The PDK used here is ASAP7 with modified .lib files: the timing, capacitance and power values were changed, while the .lef, .gds and wire RC files are unchanged. All results below are for the modified .lib, and differ from what the original PDK gives.

File: src/rtl/shared_res_arbiter_pkg.sv
// Shared types and constants for the shared-resource arbiter.
package shared_res_arbiter_pkg;

  typedef enum logic [1:0] {
    IDLE  = 2'd0,
    BUSY  = 2'd1,
    DRAIN = 2'd2
  } state_t;

  localparam int unsigned REQ_P1     = 0;
  localparam int unsigned REQ_P2     = 1;
  localparam int unsigned DATA_W_DEF = 32;

endpackage

File: src/rtl/rr_arbiter2.sv
// Two-requester round-robin picker; pointer remembers the last winner.
module rr_arbiter2
  import shared_res_arbiter_pkg::*;
(
  input  logic       clk,
  input  logic       rst,
  input  logic [1:0] req,
  input  logic       update,
  output logic [1:0] gnt
);

  // Set when pipeline 2 won last; reset value makes pipeline 1 win first.
  logic last_p2;

  // One-hot pick: a lone requester wins, a tie goes to the one not granted last.
  always_comb begin
    gnt = req;
    if (req[REQ_P1] && req[REQ_P2]) begin
      gnt = '0;
      if (last_p2) gnt[REQ_P1] = 1'b1;
      else         gnt[REQ_P2] = 1'b1;
    end
  end

  // Pointer follows every grant actually taken.
  always_ff @(posedge clk or posedge rst) begin
    if (rst)                 last_p2 <= 1'b1;
    else if (update && |gnt) last_p2 <= gnt[REQ_P2];
  end

endmodule

File: src/rtl/shared_res_arbiter.sv
// Arbitrates one shared resource between two stalled pipelines: issue,
// ownership tracking, result return, flush draining and latency timeout.
module shared_res_arbiter
  import shared_res_arbiter_pkg::*;
#(
  parameter int unsigned DATA_W  = DATA_W_DEF,
  parameter int unsigned MAX_LAT = 8,
  parameter int unsigned CNT_W   = 4
)(
  input  logic              clk,
  input  logic              reset,
  input  logic [1:0]        req,
  input  logic [DATA_W-1:0] req_data_1,
  input  logic [DATA_W-1:0] req_data_2,
  input  logic              flush_1,
  input  logic              flush_2,
  output logic              res_start,
  output logic [DATA_W-1:0] res_data,
  input  logic              res_done,
  input  logic [DATA_W-1:0] res_result,
  output logic [1:0]        grant,
  output logic              stall_1,
  output logic              stall_2,
  output logic [1:0]        resp_valid,
  output logic [DATA_W-1:0] resp_data,
  output logic              timeout
);

  state_t             state, state_next;
  logic [1:0]         eff_req;
  logic [1:0]         pick;
  logic [CNT_W-1:0]   lat_cnt;
  logic               issue;
  logic               owner_flush;
  logic               lat_expired;

  assign eff_req     = req & ~{flush_2, flush_1};
  assign owner_flush = (grant[REQ_P1] & flush_1) | (grant[REQ_P2] & flush_2);
  // >= rather than == so a flush landing on the last cycle still times out in DRAIN.
  assign lat_expired = (lat_cnt >= CNT_W'(MAX_LAT));
  assign resp_data   = res_result;
  assign stall_1     = req[REQ_P1] & ~flush_1 & ~resp_valid[REQ_P1];
  assign stall_2     = req[REQ_P2] & ~flush_2 & ~resp_valid[REQ_P2];

  rr_arbiter2 u_rr (
    .clk    (clk),
    .rst    (reset),
    .req    (eff_req),
    .update (issue),
    .gnt    (pick)
  );

  // State register.
  always_ff @(posedge clk or posedge reset) begin
    if (reset) state <= IDLE;
    else       state <= state_next;
  end

  // Next state plus combinational completion/timeout outputs.
  always_comb begin
    state_next = state;
    issue      = 1'b0;
    resp_valid = '0;
    timeout    = 1'b0;
    case (state)
      IDLE: begin
        if (|eff_req) begin
          issue      = 1'b1;
          state_next = BUSY;
        end
      end
      BUSY: begin
        if (res_done) begin
          if (!owner_flush) resp_valid = grant;
          state_next = IDLE;
        end else if (owner_flush) begin
          state_next = DRAIN;
        end else if (lat_expired) begin
          timeout    = 1'b1;
          state_next = IDLE;
        end
      end
      DRAIN: begin
        if (res_done) begin
          state_next = IDLE;
        end else if (lat_expired) begin
          timeout    = 1'b1;
          state_next = IDLE;
        end
      end
      default: state_next = IDLE;
    endcase
  end

  // Issue registers, owner tracking and the saturating latency counter.
  always_ff @(posedge clk or posedge reset) begin
    if (reset) begin
      grant     <= '0;
      res_start <= 1'b0;
      res_data  <= '0;
      lat_cnt   <= '0;
    end else begin
      res_start <= issue;
      if (issue) begin
        grant    <= pick;
        res_data <= pick[REQ_P2] ? req_data_2 : req_data_1;
        lat_cnt  <= '0;
      end else if (state_next == IDLE) begin
        grant   <= '0;
        lat_cnt <= '0;
      end else if (lat_cnt != '1) begin
        lat_cnt <= lat_cnt + 1'b1;
      end
    end
  end

endmodule

File: config.mk
export PLATFORM = asap7
export DESIGN_NAME = shared_res_arbiter
export DESIGN_NICKNAME = d
export VERILOG_FILES = /design/src/rtl/shared_res_arbiter_pkg.sv /design/src/rtl/rr_arbiter2.sv /design/src/rtl/shared_res_arbiter.sv
export SDC_FILE = /design/constraint.sdc
export NUM_CORES = 1
export LEC_CHECK = 0
export BC_NLDM_LIB_FILES = /design/modified/asap7sc7p5t_AO_RVT_FF_nldm_211120.lib /design/modified/asap7sc7p5t_INVBUF_RVT_FF_nldm_220122.lib /design/modified/asap7sc7p5t_OA_RVT_FF_nldm_211120.lib /design/modified/asap7sc7p5t_SIMPLE_RVT_FF_nldm_211120.lib /design/modified/asap7sc7p5t_SEQ_RVT_FF_nldm_220123.lib
export BUFFER_PORTS_ARGS = -buffer_cell BUFx3_ASAP7_75t_R
export CORE_MARGIN = 2
export CORE_UTILIZATION = 45
export CORNER = BC
export DETAILED_ROUTE_END_ITERATION = 8
export PLACE_DENSITY = 0.76
export RECOVER_POWER = 100
export SETUP_SLACK_MARGIN = 15.0
export SLEW_MARGIN = 20
export SYNTH_ARGS = -nofsm -noshare
export SYNTH_HDL_FRONTEND = slang
export SYNTH_SLANG_ARGS = --single-unit
File: constraint.sdc
# times in ps, capacitances in fF
create_clock -name clk -period 130 [get_ports clk]
set_input_delay 6.5 -clock clk [delete_from_list [all_inputs] [get_ports clk]]
set_output_delay 6.5 -clock clk [all_outputs]
set_load 0.5 [all_outputs]
File: asap7_excerpts/config.mk
# Excerpt of asap7/config.mk
# A value set with ?= is a default, which the design's own settings replace.
export DONT_USE_CELLS          = *x1p*_ASAP7* *xp*_ASAP7*
export DONT_USE_CELLS          += SDF* ICG*
export IO_PLACER_H             ?= M4
export IO_PLACER_V             ?= M5
export MIN_ROUTING_LAYER       ?= M2
export MIN_CLK_ROUTING_LAYER   ?= M4
export MAX_ROUTING_LAYER       ?= M7
File: asap7_excerpts/tech.lef
# Excerpt of asap7/lef/asap7_tech_1x_201209.lef
LAYER M1
  TYPE ROUTING ;
  DIRECTION VERTICAL ;
  PITCH 0.036 ;
  WIDTH 0.018 ;
END M1
LAYER M2
  TYPE ROUTING ;
  DIRECTION HORIZONTAL ;
  WIDTH 0.018 ;
  PITCH 0.045 0.036 ;
END M2
LAYER M3
  TYPE ROUTING ;
  DIRECTION VERTICAL ;
  PITCH 0.036 ;
  WIDTH 0.018 ;
END M3
LAYER M4
  TYPE ROUTING ;
  DIRECTION HORIZONTAL ;
  PITCH 0.048 ;
  WIDTH 0.024 ;
END M4
LAYER M5
  TYPE ROUTING ;
  DIRECTION VERTICAL ;
  PITCH 0.048 ;
  WIDTH 0.024 ;
END M5
LAYER M6
  TYPE ROUTING ;
  DIRECTION HORIZONTAL ;
  PITCH 0.064 ;
  WIDTH 0.032 ;
END M6
LAYER M7
  TYPE ROUTING ;
  DIRECTION VERTICAL ;
  PITCH 0.064 ;
  WIDTH 0.032 ;
  TYPE ROUTING ;
  DIRECTION VERTICAL ;
END M7
# Excerpt of asap7/lef/asap7sc7p5t_28_R_1x_220121a.lef
SITE asap7sc7p5t
  CLASS CORE ;
  SIZE 0.054 BY 0.270 ;
END asap7sc7p5t
File: asap7_excerpts/setRC.tcl
# Excerpt of asap7/setRC.tcl
# Resistance in kohm and capacitance in fF, per um of wire. Final timing uses extracted values instead.
set_layer_rc -layer M2 -resistance 4.62311E-02 -capacitance 1.84542E-01
set_layer_rc -layer M3 -resistance 3.63251E-02 -capacitance 1.53955E-01
set_layer_rc -layer M4 -resistance 2.03083E-02 -capacitance 1.89434E-01
set_layer_rc -layer M5 -resistance 1.93005E-02 -capacitance 1.71593E-01
set_layer_rc -layer M6 -resistance 1.18619E-02 -capacitance 1.76146E-01
set_layer_rc -layer M7 -resistance 1.25311E-02 -capacitance 1.47030E-01
set_wire_rc -signal -resistance 3.23151E-02 -capacitance 1.73323E-01
set_wire_rc -clock -resistance 5.13971E-02 -capacitance 1.44549E-01
File: asap7_excerpts/modified/cells.lib
/* modified .lib: these are not the original PDK's values */
/* Excerpt of the modified library that the flow read. It holds, for a selection of cell families,
   the type with the most total area after synthesis of the first run. Some cells of the worst setup
   path after synthesis of the first run are included. Delay tables are given for some arcs of that
   path, cut to the rows and columns near its slews and loads. Where several tables fit an arc's
   edges, the slowest sets its delay; tables that set no delay on this path are left out. Further
   tables are examples, with their first few index points only. All files have the units and
   conditions of the first. Other cells, attributes and tables are omitted. */
/* /design/modified/asap7sc7p5t_AO_RVT_FF_nldm_211120.lib (modified) */
library (asap7sc7p5t_AO_RVT_FF_nldm_211120) {
  delay_model : table_lookup;
  capacitive_load_unit (1,ff);
  leakage_power_unit : "1pW";
  time_unit : "1ps";
  voltage_unit : "1V";
  nom_voltage : 0.77;
  lu_table_template (delay_template_7x7_x1) {
    variable_1 : input_net_transition;
    variable_2 : total_output_net_capacitance;
  }
  power_lut_template (power_template_7x7_x1) {
    variable_1 : input_transition_time;
    variable_2 : total_output_net_capacitance;
  }
  cell (AOI22x1_ASAP7_75t_R) {
    area : 0.1458;
    leakage_power () {
      value : 73.6218;
    }
    pin (Y) {
      direction : output;
      function : "(!A1 * !B1) + (!A1 * !B2) + (!A2 * !B1) + (!A2 * !B2)";
      max_capacitance : 46.08;
      timing () {
        related_pin : "B1";
        timing_sense : negative_unate;
        timing_type : combinational;
        when : "(!A1 * A2 * B2)";
        cell_rise (delay_template_7x7_x1) {
          index_1 ("5, 10");
          index_2 ("0.72, 1.44, 2.88");
          values ( \
            "4.85801, 5.82494, 7.74342", \
            "5.5002, 6.46979, 8.40138" \
          );
        }
      }
      internal_power () {
        related_pin : "B2";
        when : "(!A1 * !A2 * B1)";
        rise_power (power_template_7x7_x1) {
          index_1 ("5, 10");
          index_2 ("0.72, 1.44");
          values ( \
            "0.512805, 0.51932", \
            "0.502517, 0.509217" \
          );
        }
      }
    }
    pin (A1) {
      direction : input;
      capacitance : 1.09101;
    }
    pin (A2) {
      direction : input;
      capacitance : 1.21481;
    }
    pin (B1) {
      direction : input;
      capacitance : 1.0039;
    }
    pin (B2) {
      direction : input;
      capacitance : 1.13619;
    }
  }
}
/* /design/modified/asap7sc7p5t_INVBUF_RVT_FF_nldm_220122.lib (modified) */
library (asap7sc7p5t_INVBUF_RVT_FF_nldm_211120) {
  lu_table_template (delay_template_7x7_x1) {
    variable_1 : input_net_transition;
    variable_2 : total_output_net_capacitance;
  }
  power_lut_template (power_template_7x7_x1) {
    variable_1 : input_transition_time;
    variable_2 : total_output_net_capacitance;
  }
  cell (BUFx2_ASAP7_75t_R) {
    area : 0.0729;
    leakage_power () {
      value : 45.2289;
    }
    pin (Y) {
      direction : output;
      function : "A";
      max_capacitance : 92.16;
    }
    pin (A) {
      direction : input;
      capacitance : 0.427011;
    }
  }
  cell (BUFx6f_ASAP7_75t_R) {
    area : 0.1458;
    pin (Y) {
      direction : output;
      function : "A";
      max_capacitance : 184.32;
      timing () {
        related_pin : "A";
        timing_sense : positive_unate;
        timing_type : combinational;
        cell_fall (delay_template_7x7_x1) {
          index_1 ("10, 20, 40");
          index_2 ("2.88, 5.76");
          values ( \
            "12.6968, 14.2349", \
            "15.6186, 17.1805", \
            "19.812, 21.4605" \
          );
        }
      }
    }
    pin (A) {
      direction : input;
      capacitance : 0.986538;
    }
  }
  cell (INVx1_ASAP7_75t_R) {
    area : 0.04374;
    leakage_power () {
      value : 22.179;
    }
    pin (Y) {
      direction : output;
      function : "!A";
      max_capacitance : 46.08;
      timing () {
        related_pin : "A";
        timing_sense : negative_unate;
        timing_type : combinational;
        cell_rise (delay_template_7x7_x1) {
          index_1 ("5, 10, 20");
          index_2 ("0.72, 1.44, 2.88");
          values ( \
            "3.34624, 4.6186, 7.11009", \
            "4.2985, 5.70207, 8.18233", \
            "5.64612, 7.51049, 10.4483" \
          );
        }
      }
      internal_power () {
        related_pin : "A";
        rise_power (power_template_7x7_x1) {
          index_1 ("5, 10");
          index_2 ("0.72, 1.44");
          values ( \
            "0.179531, 0.1849", \
            "0.172858, 0.176089" \
          );
        }
      }
    }
    pin (A) {
      direction : input;
      capacitance : 0.574321;
    }
  }
}
/* /design/modified/asap7sc7p5t_OA_RVT_FF_nldm_211120.lib (modified) */
library (asap7sc7p5t_OA_RVT_FF_nldm_211120) {
  lu_table_template (delay_template_7x7_x1) {
    variable_1 : input_net_transition;
    variable_2 : total_output_net_capacitance;
  }
  cell (OA211x2_ASAP7_75t_R) {
    area : 0.11664;
    leakage_power () {
      value : 126.35;
    }
    pin (Y) {
      direction : output;
      function : "(A1 * B * C) + (A2 * B * C)";
      max_capacitance : 92.16;
      timing () {
        related_pin : "C";
        timing_sense : positive_unate;
        timing_type : combinational;
        when : "(A1 * A2 * B)";
        cell_fall (delay_template_7x7_x1) {
          index_1 ("5, 10");
          index_2 ("1.44, 2.88");
          values ( \
            "18.7292, 20.7332", \
            "19.7827, 21.7959" \
          );
        }
      }
    }
    pin (A1) {
      direction : input;
      capacitance : 0.487049;
    }
    pin (A2) {
      direction : input;
      capacitance : 0.513377;
    }
    pin (B) {
      direction : input;
      capacitance : 0.393315;
    }
    pin (C) {
      direction : input;
      capacitance : 0.402535;
    }
  }
}
/* /design/modified/asap7sc7p5t_SIMPLE_RVT_FF_nldm_211120.lib (modified) */
library (asap7sc7p5t_SIMPLE_RVT_FF_nldm_250407) {
  lu_table_template (delay_template_7x7) {
    variable_1 : input_net_transition;
    variable_2 : total_output_net_capacitance;
  }
  cell (AND2x2_ASAP7_75t_R) {
    area : 0.08748;
    cell_leakage_power : 55.7476;
    leakage_power () {
      value : 55.7476;
    }
    pin (Y) {
      direction : output;
      function : "(A * B)";
      max_capacitance : 92.16;
    }
    pin (A) {
      direction : input;
      capacitance : 0.486353;
    }
    pin (B) {
      direction : input;
      capacitance : 0.496229;
    }
  }
  cell (AND2x4_ASAP7_75t_R) {
    area : 0.1458;
    pin (Y) {
      direction : output;
      function : "(A * B)";
      max_capacitance : 184.32;
      timing () {
        related_pin : "A";
        timing_sense : positive_unate;
        timing_type : combinational;
        cell_fall (delay_template_7x7) {
          index_1 ("5, 10");
          index_2 ("5.76, 11.52");
          values ( \
            "16.503, 20.3198", \
            "18.202, 22.021" \
          );
        }
      }
    }
    pin (A) {
      direction : input;
      capacitance : 0.970329;
    }
    pin (B) {
      direction : input;
      capacitance : 0.935078;
    }
  }
  cell (NAND2x1_ASAP7_75t_R) {
    area : 0.08748;
    cell_leakage_power : 41.623;
    leakage_power () {
      value : 41.623;
    }
    pin (Y) {
      direction : output;
      function : "(!A) + (!B)";
      max_capacitance : 46.08;
      timing () {
        related_pin : "A";
        timing_sense : negative_unate;
        timing_type : combinational;
        cell_rise (delay_template_7x7) {
          index_1 ("5, 10");
          index_2 ("0.72, 1.44");
          values ( \
            "6.35905, 8.0009", \
            "7.70306, 9.35472" \
          );
        }
      }
    }
    pin (A) {
      direction : input;
      capacitance : 1.04661;
    }
    pin (B) {
      direction : input;
      capacitance : 1.04813;
    }
  }
  cell (NOR2x1_ASAP7_75t_R) {
    area : 0.08748;
    cell_leakage_power : 45.8729;
    leakage_power () {
      value : 45.8729;
    }
    pin (Y) {
      direction : output;
      function : "(!A * !B)";
      max_capacitance : 46.08;
      timing () {
        related_pin : "A";
        timing_sense : negative_unate;
        timing_type : combinational;
        cell_rise (delay_template_7x7) {
          index_1 ("5, 10, 20");
          index_2 ("0.72, 1.44");
          values ( \
            "4.05001, 5.1776", \
            "4.77748, 5.94106", \
            "5.7147, 7.10201" \
          );
        }
      }
    }
    pin (A) {
      direction : input;
      capacitance : 0.81708;
    }
    pin (B) {
      direction : input;
      capacitance : 0.828143;
    }
  }
  cell (OR3x1_ASAP7_75t_R) {
    area : 0.08748;
    cell_leakage_power : 68.4383;
    leakage_power () {
      value : 68.4383;
    }
    pin (Y) {
      direction : output;
      function : "(A) + (B) + (C)";
      max_capacitance : 46.08;
      timing () {
        related_pin : "A";
        timing_sense : positive_unate;
        timing_type : combinational;
        cell_rise (delay_template_7x7) {
          index_1 ("5, 10, 20");
          index_2 ("0.72, 1.44");
          values ( \
            "6.29088, 7.60164", \
            "7.17709, 8.4895", \
            "8.38757, 9.71888" \
          );
        }
      }
    }
    pin (A) {
      direction : input;
      capacitance : 0.601399;
    }
    pin (B) {
      direction : input;
      capacitance : 0.564132;
    }
    pin (C) {
      direction : input;
      capacitance : 0.594567;
    }
  }
  cell (TIEHIx1_ASAP7_75t_R) {
    area : 0.04374;
    cell_leakage_power : 0.44972;
    leakage_power () {
      value : 0.44972;
    }
    pin (H) {
      direction : output;
      function : "1";
    }
  }
  cell (XOR2x2_ASAP7_75t_R) {
    area : 0.16038;
    cell_leakage_power : 89.9004;
    leakage_power () {
      value : 89.9004;
    }
    pin (Y) {
      direction : output;
      function : "(A * !B) + (!A * B)";
      max_capacitance : 92.16;
      timing () {
        related_pin : "A";
        timing_sense : non_unate;
        timing_type : combinational;
        cell_rise (delay_template_7x7) {
          index_1 ("5, 10, 20");
          index_2 ("1.44, 2.88");
          values ( \
            "18.542, 20.6172", \
            "19.7198, 21.7983", \
            "21.7682, 23.8484" \
          );
        }
      }
    }
    pin (A) {
      direction : input;
      capacitance : 0.906202;
    }
    pin (B) {
      direction : input;
      capacitance : 0.984383;
    }
  }
}
/* /design/modified/asap7sc7p5t_SEQ_RVT_FF_nldm_220123.lib (modified) */
library (asap7sc7p5t_SEQ_RVT_FF_nldm_220123) {
  lu_table_template (delay_template_7x7) {
    variable_1 : input_net_transition;
    variable_2 : total_output_net_capacitance;
  }
  power_lut_template (passive_power_template_7x1) {
    variable_1 : input_transition_time;
  }
  cell (DFFASRHQNx1_ASAP7_75t_R) {
    area : 0.37908;
    leakage_power () {
      value : 104.869;
    }
    pin (QN) {
      direction : output;
      function : "IQN";
      max_capacitance : 46.08;
      timing () {
        related_pin : "CLK";
        timing_sense : non_unate;
        timing_type : rising_edge;
        cell_fall (delay_template_7x7) {
          index_1 ("5, 10");
          index_2 ("0.72, 1.44");
          values ( \
            "23.3743, 25.882", \
            "24.3549, 26.8659" \
          );
        }
      }
    }
    pin (CLK) {
      direction : input;
      capacitance : 0.543404;
      internal_power () {
        when : "(!D * !RESETN * !SETN * !QN)";
        rise_power (passive_power_template_7x1) {
          index_1 ("5, 10, 20");
          values ( \
            "0.30105, 0.296694, 0.292475" \
          );
        }
      }
    }
    pin (D) {
      direction : input;
      capacitance : 0.673303;
    }
    pin (RESETN) {
      direction : input;
      capacitance : 0.867142;
    }
    pin (SETN) {
      direction : input;
      capacitance : 1.25762;
    }
    ff (IQN,IQNN) {
      clear : "!SETN";
      clocked_on : "CLK";
      next_state : "!D";
      preset : "!RESETN";
    }
  }
}
The following results are with the modified .lib, not the original.
-- Cells and area after synthesis of the first run, for the excerpt's cell types
- cells by type (library cell ; number ; area (um^2)):
    DFFASRHQNx1 ; 42 ; 15.921
    INVx1 ; 113 ; 4.943
    AOI22x1 ; 32 ; 4.666
    OA211x2 ; 34 ; 3.966
    BUFx2 ; 49 ; 3.572
    OR3x1 ; 37 ; 3.237
    BUFx6f ; 5 ; 0.729
    AND2x2 ; 5 ; 0.437
    AND2x4 ; 2 ; 0.292
    NAND2x1 ; 3 ; 0.262
    NOR2x1 ; 2 ; 0.175
    XOR2x2 ; 1 ; 0.160
    TIEHIx1 ; 1 ; 0.044
    other types (12) ; 57 ; 5.963
    all cells ; 383 ; 44.367

-- Cell delays on the worst setup path before layout of the first run
Ideal clock, no wire load.
- path kind: reg2reg
- launch clock arrival: 0.0 ps
- arc by arc (library cell ; timing arc ; edge in and out ; slew at the input (ps) ; fanout ; load (fF) ; arc delay (ps) ; output arrival (ps)):
    DFFASRHQNx1 ; CLK->QN ; rise->fall ; 0.0 ; 1 ; 0.98 ; 23.3 ; 23.3
    BUFx6f ; A->Y ; fall->fall ; 10.3 ; 6 ; 4.57 ; 13.7 ; 37.0
    AND2x4 ; A->Y ; fall->fall ; 6.9 ; 9 ; 7.07 ; 18.0 ; 55.0
    BUFx6f ; A->Y ; fall->fall ; 12.3 ; 10 ; 3.98 ; 14.0 ; 69.0
    OA211x2 ; C->Y ; fall->fall ; 6.5 ; 1 ; 1.00 ; 18.4 ; 87.4
    AOI22x1 ; B1->Y ; fall->rise ; 7.0 ; 1 ; 0.67 ; 5.1 ; 92.5
- arrival time: 92.5 ps
- data required time: 120.6 ps
- setup slack: 28.1 ps

The following results are with the modified .lib, not the original.
==> flow_summary.ini, run 1 <==
[routing]
routed-wl-m4_um = 135
drt_pre_antenna_iters = 4
drc = 0
vias_per_cell = 6.104
ant_nets = 0
wl_per_cell_um = 1.828
wl_m2_um = 416
drt_iter0_markers = 136
m3RoutedLength_um = 613
num_vias = 4218
drt_wl_total_mm = 1.263

[layout]
multi_input_area_sq_um = 18.18
nNetsFinal = 721
seqCellArea_sq_um = 15.92
diodes = 0
layout-drive-gt1-share = 0.4927
fin_area_sq_um = 63.47
final_util = 0.6644
final_common_cell = BUFx2
fill_cells = 571
syn_to_final_growth_pct = 43.05
layout_common_cells = BUFx2 (156), INVx1 (112), BUFx3 (89)

[die]
initial_core_util = 0.4644
io-pin-count = 175
coreArea_sq_um = 95.53
row_count = 36
die_w_um = 13.93
die_h_um = 13.93
dieArea_sq_um = 194.0

[timing]
setup_viol = 3
layout_setup_ws_ps = -3.787
skew_ps = 3.990
fin_setup_tns_ps = -6.759
worst_slew_pin_slew_ps = 141.0
finalCritPeriodShare = 1.029
rsz0062_at_grt = yes
finalCriticalPeriod_ps = 133.8
relSlewSlack = 0.5595
max_freq_ghz = 7.475
hold_violations = 0
drv_slew = 0

[place]
dpl-instance-area_sq_um = 53.93
place_congestion = 0.5247
hpwl_um = 890.3
port_buffers = 110

[global_routing]
first_global_vias = 4108
grt_pass1_wl_mm = 2.005
grt_usage = 0.07768
grt_max_degree = 43
gr-total-overflow = 0

[min_path]
min_path_type = in -> reg
min_to = res_data[27]
min_path_cells = 6
hold_start = req_data_1[27]

[power]
cellPowerDensity_nw_per_um2 = 33730
ir_worst_vdd_mv = 10.34
p_leak_nw = 21.50

[clock_network]
numClockSinks = 42
cts_root_buffer = BUFx2
clk_latency_ps = 37
cts_buffer_depth = 2
cts_buffers = 5
cts-htree-levels = 2
path_clk_slew_ps = 30
cts_tree = built

[critical_path]
start_kind = register
rrSetupSlack_ps = 4
crit_required_ps = 124
path_class = reg -> out
end_kind = primary output
r2r-end = lat_cnt[1]
worst_ep_arrival_time_ps = 127
rr_startpoint = state[1]
path_max_fanout = 3
crit_start = state[1]
reg2reg_depth = 6

[status]
status = finished with violations
violations = negative setup slack

[run]
maxCapViolCount = 0

[logic_synthesis]
synth_cell_types = 25
synthCells = 383
avgSynthCellArea_sq_um = 0.1158
ys_warn_count = 1
ys_seq_area_frac = 0.3589
ys_ff_latch = 42
async_reset_ff_frac = 1.000
synth_ff_type = DFFASRHQNx1
syn_area_sq_um = 44.37
## flip-flops by register name, indices dropped and copies added (netlist names)
register	count
state	2
u_rr.last_p2	1
res_data	32
grant	2
res_start	1
lat_cnt	4
## worst max path at each step
stage / to / slack (ps) / cells after the start
floorplan: res_data[0] / 28 / 5
global placement: res_data[25] / 19 / 4
detailed placement: res_data[22] / 17 / 4
CTS: stall_2 / -4 / 5
global route: stall_1 / -9 / 5
finish: stall_1 / -4 / 5
## report_power, final
part | switching [mW] | internal, mW | leakage (nW)
combinational | 0.444 | 0.615 | 18.5
clock | 0.165 | 0.119 | 0.259
sequential | 0.141 | 0.657 | 2.74
total | 0.749 | 1.39 | 21.5
## kinds of logic after synthesis
| kind of cell | after synthesis | synth area share |
|---|---|---|
| AOI/OAI and AO/OA | 108 | 0.2829 |
| xor gates and xnor gates | 1 | 0.003615 |
| buffers and inverters | 173 | 0.2320 |
| DFF | 42 | 0.3589 |
| other | 1 | 0.0009859 |
| and+or+nand+nor | 58 | 0.1216 |
## layer usage
metal  part of all wire  vias to the layer above  GRT usage
M2                 0.33                     2155     0.1515
M5                0.075                       10    0.03493
M7                    0                        -          0
M1                    -                     1631          -
M3                 0.49                      293     0.1644
M6               0.0016                        0   0.001565
M4                 0.11                      129    0.02579
## timing repair
action / CTS / global route
setup endpoints to repair: 14 / 27
setup buffers: 11 / 3
pin swaps: 5 / 4
resized for setup: 5 / 8
hold buffers: 109 / 2
endpoints found under the hold margin: 79 / 3
## worst max-delay path: stages, from the launching register on
cell and delay (ps):
DFFASRHQNx1 30, BUFx6f 13, NAND2x2 6, OR4x1 17
AND2x2 14, BUFx3 11
## cells in the mapped netlist (all sizes together) (3+ instances only)
| master | count | area share |
|---|---|---|
| INV | 113 | 0.11 |
| BUF | 60 | 0.12 |
| DFFASRHQN | 42 | 0.36 |
| OR3 | 37 | 0.073 |
| AO21 | 34 | 0.067 |
| OA211 | 34 | 0.089 |
| AOI22 | 32 | 0.11 |
| AND2 | 7 | 0.016 |
| AND3 | 6 | 0.014 |
| NAND2 | 4 | 0.0092 |
| AO32 | 3 | 0.0079 |
## layout make-up
class	count	share of cell area
well taps	72	0.03308
clock inverters	1	0.001378
tie cells	42	0.02895
flip-flops and latches	42	0.2509
multi-input cells	167	0.2865
repair buffers	247	0.3117
clock buffers	7	0.009419
inverters	113	0.07811
## per-stage QoR
| stage | setup WS (ps) | power (mW) | cells | hold slack (ps) |
|---|---|---|---|---|
| floorplan | 28.12 | 1.441 | 424 | 10.42 |
| global placement | 18.77 | 1.806 | 558 | 13.01 |
| detailed placement | 17.47 | 1.821 | 558 | 13.01 |
| CTS | -3.597 | 2.228 | 686 | 0.4084 |
| global route | -9.446 | 2.226 | 691 | 1.485 |
| finish | -3.787 | 2.141 | 691 | 2.166 |
(Power assumes the default switching activity.)
==> inputs of run 2 (changes only) <==
--- a/config.mk
+++ b/config.mk
@@ -8,7 +8,7 @@
 export BC_NLDM_LIB_FILES = /design/modified/asap7sc7p5t_AO_RVT_FF_nldm_211120.lib /design/modified/asap7sc7p5t_INVBUF_RVT_FF_nldm_220122.lib /design/modified/asap7sc7p5t_OA_RVT_FF_nldm_211120.lib /design/modified/asap7sc7p5t_SIMPLE_RVT_FF_nldm_211120.lib /design/modified/asap7sc7p5t_SEQ_RVT_FF_nldm_220123.lib
 export BUFFER_PORTS_ARGS = -buffer_cell BUFx3_ASAP7_75t_R
 export CORE_MARGIN = 2
-export CORE_UTILIZATION = 45
+export CORE_UTILIZATION = 43
 export CORNER = BC
 export DETAILED_ROUTE_END_ITERATION = 8
 export PLACE_DENSITY = 0.76
==> constraint.sdc (replaced) <==
# times in ps, capacitances in fF
create_clock -name clk -period 110 [get_ports clk]
set_input_delay 5.5 -clock clk [delete_from_list [all_inputs] [get_ports clk]]
set_output_delay 5.5 -clock clk [all_outputs]
set_load 0.5 [all_outputs]
The following results are with the modified .lib, not the original.
==> flow_summary.ini, run 2 (synthesized netlist as in run 1, its figures left out) <==
[die]
dieArea_sq_um = 200.4
initial_core_util = 0.4398
die_w_um = 14.16
io-pin-count = 175
coreArea_sq_um = 100.9
die_h_um = 14.16
row_count = 37

[routing]
num_vias = 4179
drt_pre_antenna_iters = 6
drt_iter0_markers = 74
drc = 0
ant_nets = 0
vias_per_cell = 5.970
drt_wl_total_mm = 1.271
wl_per_cell_um = 1.816

[layout]
top_regs = res_data x32, lat_cnt x4
largest_register_ffs = 32
final_common_cell = BUFx2
layout-drive-gt1-share = 0.5048
layout_common_cells = BUFx2 (154), INVx1 (108), BUFx3 (83)
layout.cells.non_filler = 700
fill_cells = 555
diodes = 0
nNetsFinal = 728
top_register = res_data
syn_to_final_growth_pct = 47.65

[timing]
max_freq_ghz = 7.614
finalCritPeriodShare = 1.194
setup_viol = 45
drv_slew = 0
hold_violations = 0
finalCriticalPeriod_ps = 131.3
layout_setup_ws_ps = -21.33
holdWs_ps = 1.640
worst_slew_pin_slew_ps = 89.97
fin_setup_tns_ps = -356.9
skew_ps = 3.588
relSlewSlack = 0.7189
rsz0062_at_grt = yes

[clock_network]
cts-htree-levels = 2
clk_latency_ps = 37
cts_buffer_depth = 2
numClockSinks = 42
path_clk_slew_ps = 28
cts_tree = built
cts_buffers = 5
cts_root_buffer = BUFx2

[place]
place_congestion = 0.5358
hpwl_um = 917.3
dpl.cell_count = 563
port_buffers = 110

[power]
p_leak_nw = 22.82
ir_worst_vdd_mv = 14.12
power_mw = 2.659
cellPowerDensity_nw_per_um2 = 40590

[critical_path]
start_kind = register
critPathSlowestCell = DFFASRHQNx1
crit_buf_inv = 3
crit_required_ps = 105
critical_path.top_delay_family = flip-flops
rrSetupSlack_ps = -18
worst_ep_arrival_time_ps = 126
crit_chain = BUFx6f, INVx3, AND2x4, OA211x2, BUFx6f
max_stage_delay_ps = 33
rr_startpoint = state[1]
cpMostUsedCell = BUFx6f
path_class = reg -> out
path_max_fanout = 3
reg2reg_depth = 6
end_kind = primary output
r2r-end = lat_cnt[1]
crit_cells = 5

[run]
maxCapViolCount = 0

[min_path]
min_to = res_data[15]
hold_start = req_data_1[15]
min_path_type = in -> reg
min_path_cells = 6

[status]
violations = negative setup slack
status = finished with violations

[global_routing]
grt_max_degree = 35
grt_pass1_wl_mm = 1.949
gr-total-overflow = 0
grt_usage = 0.07473
first_global_vias = 4055
-- run 2: cell types whose count changed in the layout (fill, tap and decap cells not counted), moves of 2 or more --
| cell | delta |
|---|---|
| BUFx6f | +13 |
| BUFx2 | -2 |
| INVx2 | +3 |
| BUFx3 | -6 |
| BUFx12f | +3 |
| INVx1 | -4 |
-- run 2: timing repair --
action,in CTS,in global routing
setup buffers,9,3
gates resized for setup,19,10
gates cloned,2,2
pin swaps,9,3
hold buffers,112,1
endpoints found under the hold margin,44,1
setup endpoints to repair,45,50
-- run 2: area by class of cell --
type                            instances  area (sq um)  share of cell area
Tap cell                               74         2.158             0.03294
Timing Repair Buffer                  254         21.68              0.3310
Inverter                              113         5.030             0.07679
Clock buffer                            7        0.5978            0.009125
Clock inverter                          1       0.08748            0.001335
Sequential cell                        42         15.92              0.2430
Multi-Input combinational cell        167         18.20              0.2778
Tie cell                               42         1.837             0.02804
-- run 2: through the flow --
stage	setup slack (ps)	util	area (sq um)
detailed placement	3.481	0.5413	54.60
floorplan	9.317	-	46.16
finish	-21.33	0.6494	65.51
global placement	5.805	0.5413	54.60
global route	-27.11	0.6494	65.51
CTS	-21.48	0.6463	65.20
-- run 2: per-layer routing --
| layer | track usage | vias up | routed length [um] | share of wire |
|---|---|---|---|---|
| M1 | - | 1645 | - | - |
| M2 | 0.1436 | 2092 | 393 | 0.31 |
| M3 | 0.1589 | 307 | 630 | 0.50 |
| M4 | 0.02653 | 123 | 151 | 0.12 |
| M5 | 0.03309 | 10 | 91 | 0.072 |
| M6 | 0.001538 | 2 | 1 | 0.00079 |
| M7 | 0.001449 | - | 3 | 0.0024 |
-- run 2: worst max-delay path by stage --
| stage | slack (ps) | to | start |
|---|---|---|---|
| 6_report | -21 | timeout | state[1] |
| 5_1_grt | -27 | timeout | state[1] |
| 4_1_cts | -21 | timeout | state[1] |
| 3_5_place_dp | 3 | lat_cnt[1] | state[1] |
| 3_3_place_gp | 6 | res_data[14] | state[0] |
| 2_1_floorplan | 9 | res_data[0] | state[1] |
-- run 2: power by group --
| group | internal, mW | total (mW) | switching, mW | leakage (nW) |
|---|---|---|---|---|
| sequential | 0.775 | 0.943 | 0.167 | 2.74 |
| clock | 0.141 | 0.338 | 0.197 | 0.259 |
| combinational | 0.835 | 1.38 | 0.543 | 19.8 |
| total | 1.75 | 2.66 | 0.907 | 22.8 |
-- run 2: tightest hold or removal path: stages --
cell and delay (ps):
BUFx2 10, BUFx3 10, BUFx2 11, INVx1 3, AO21x1 5, AOI22x1 3
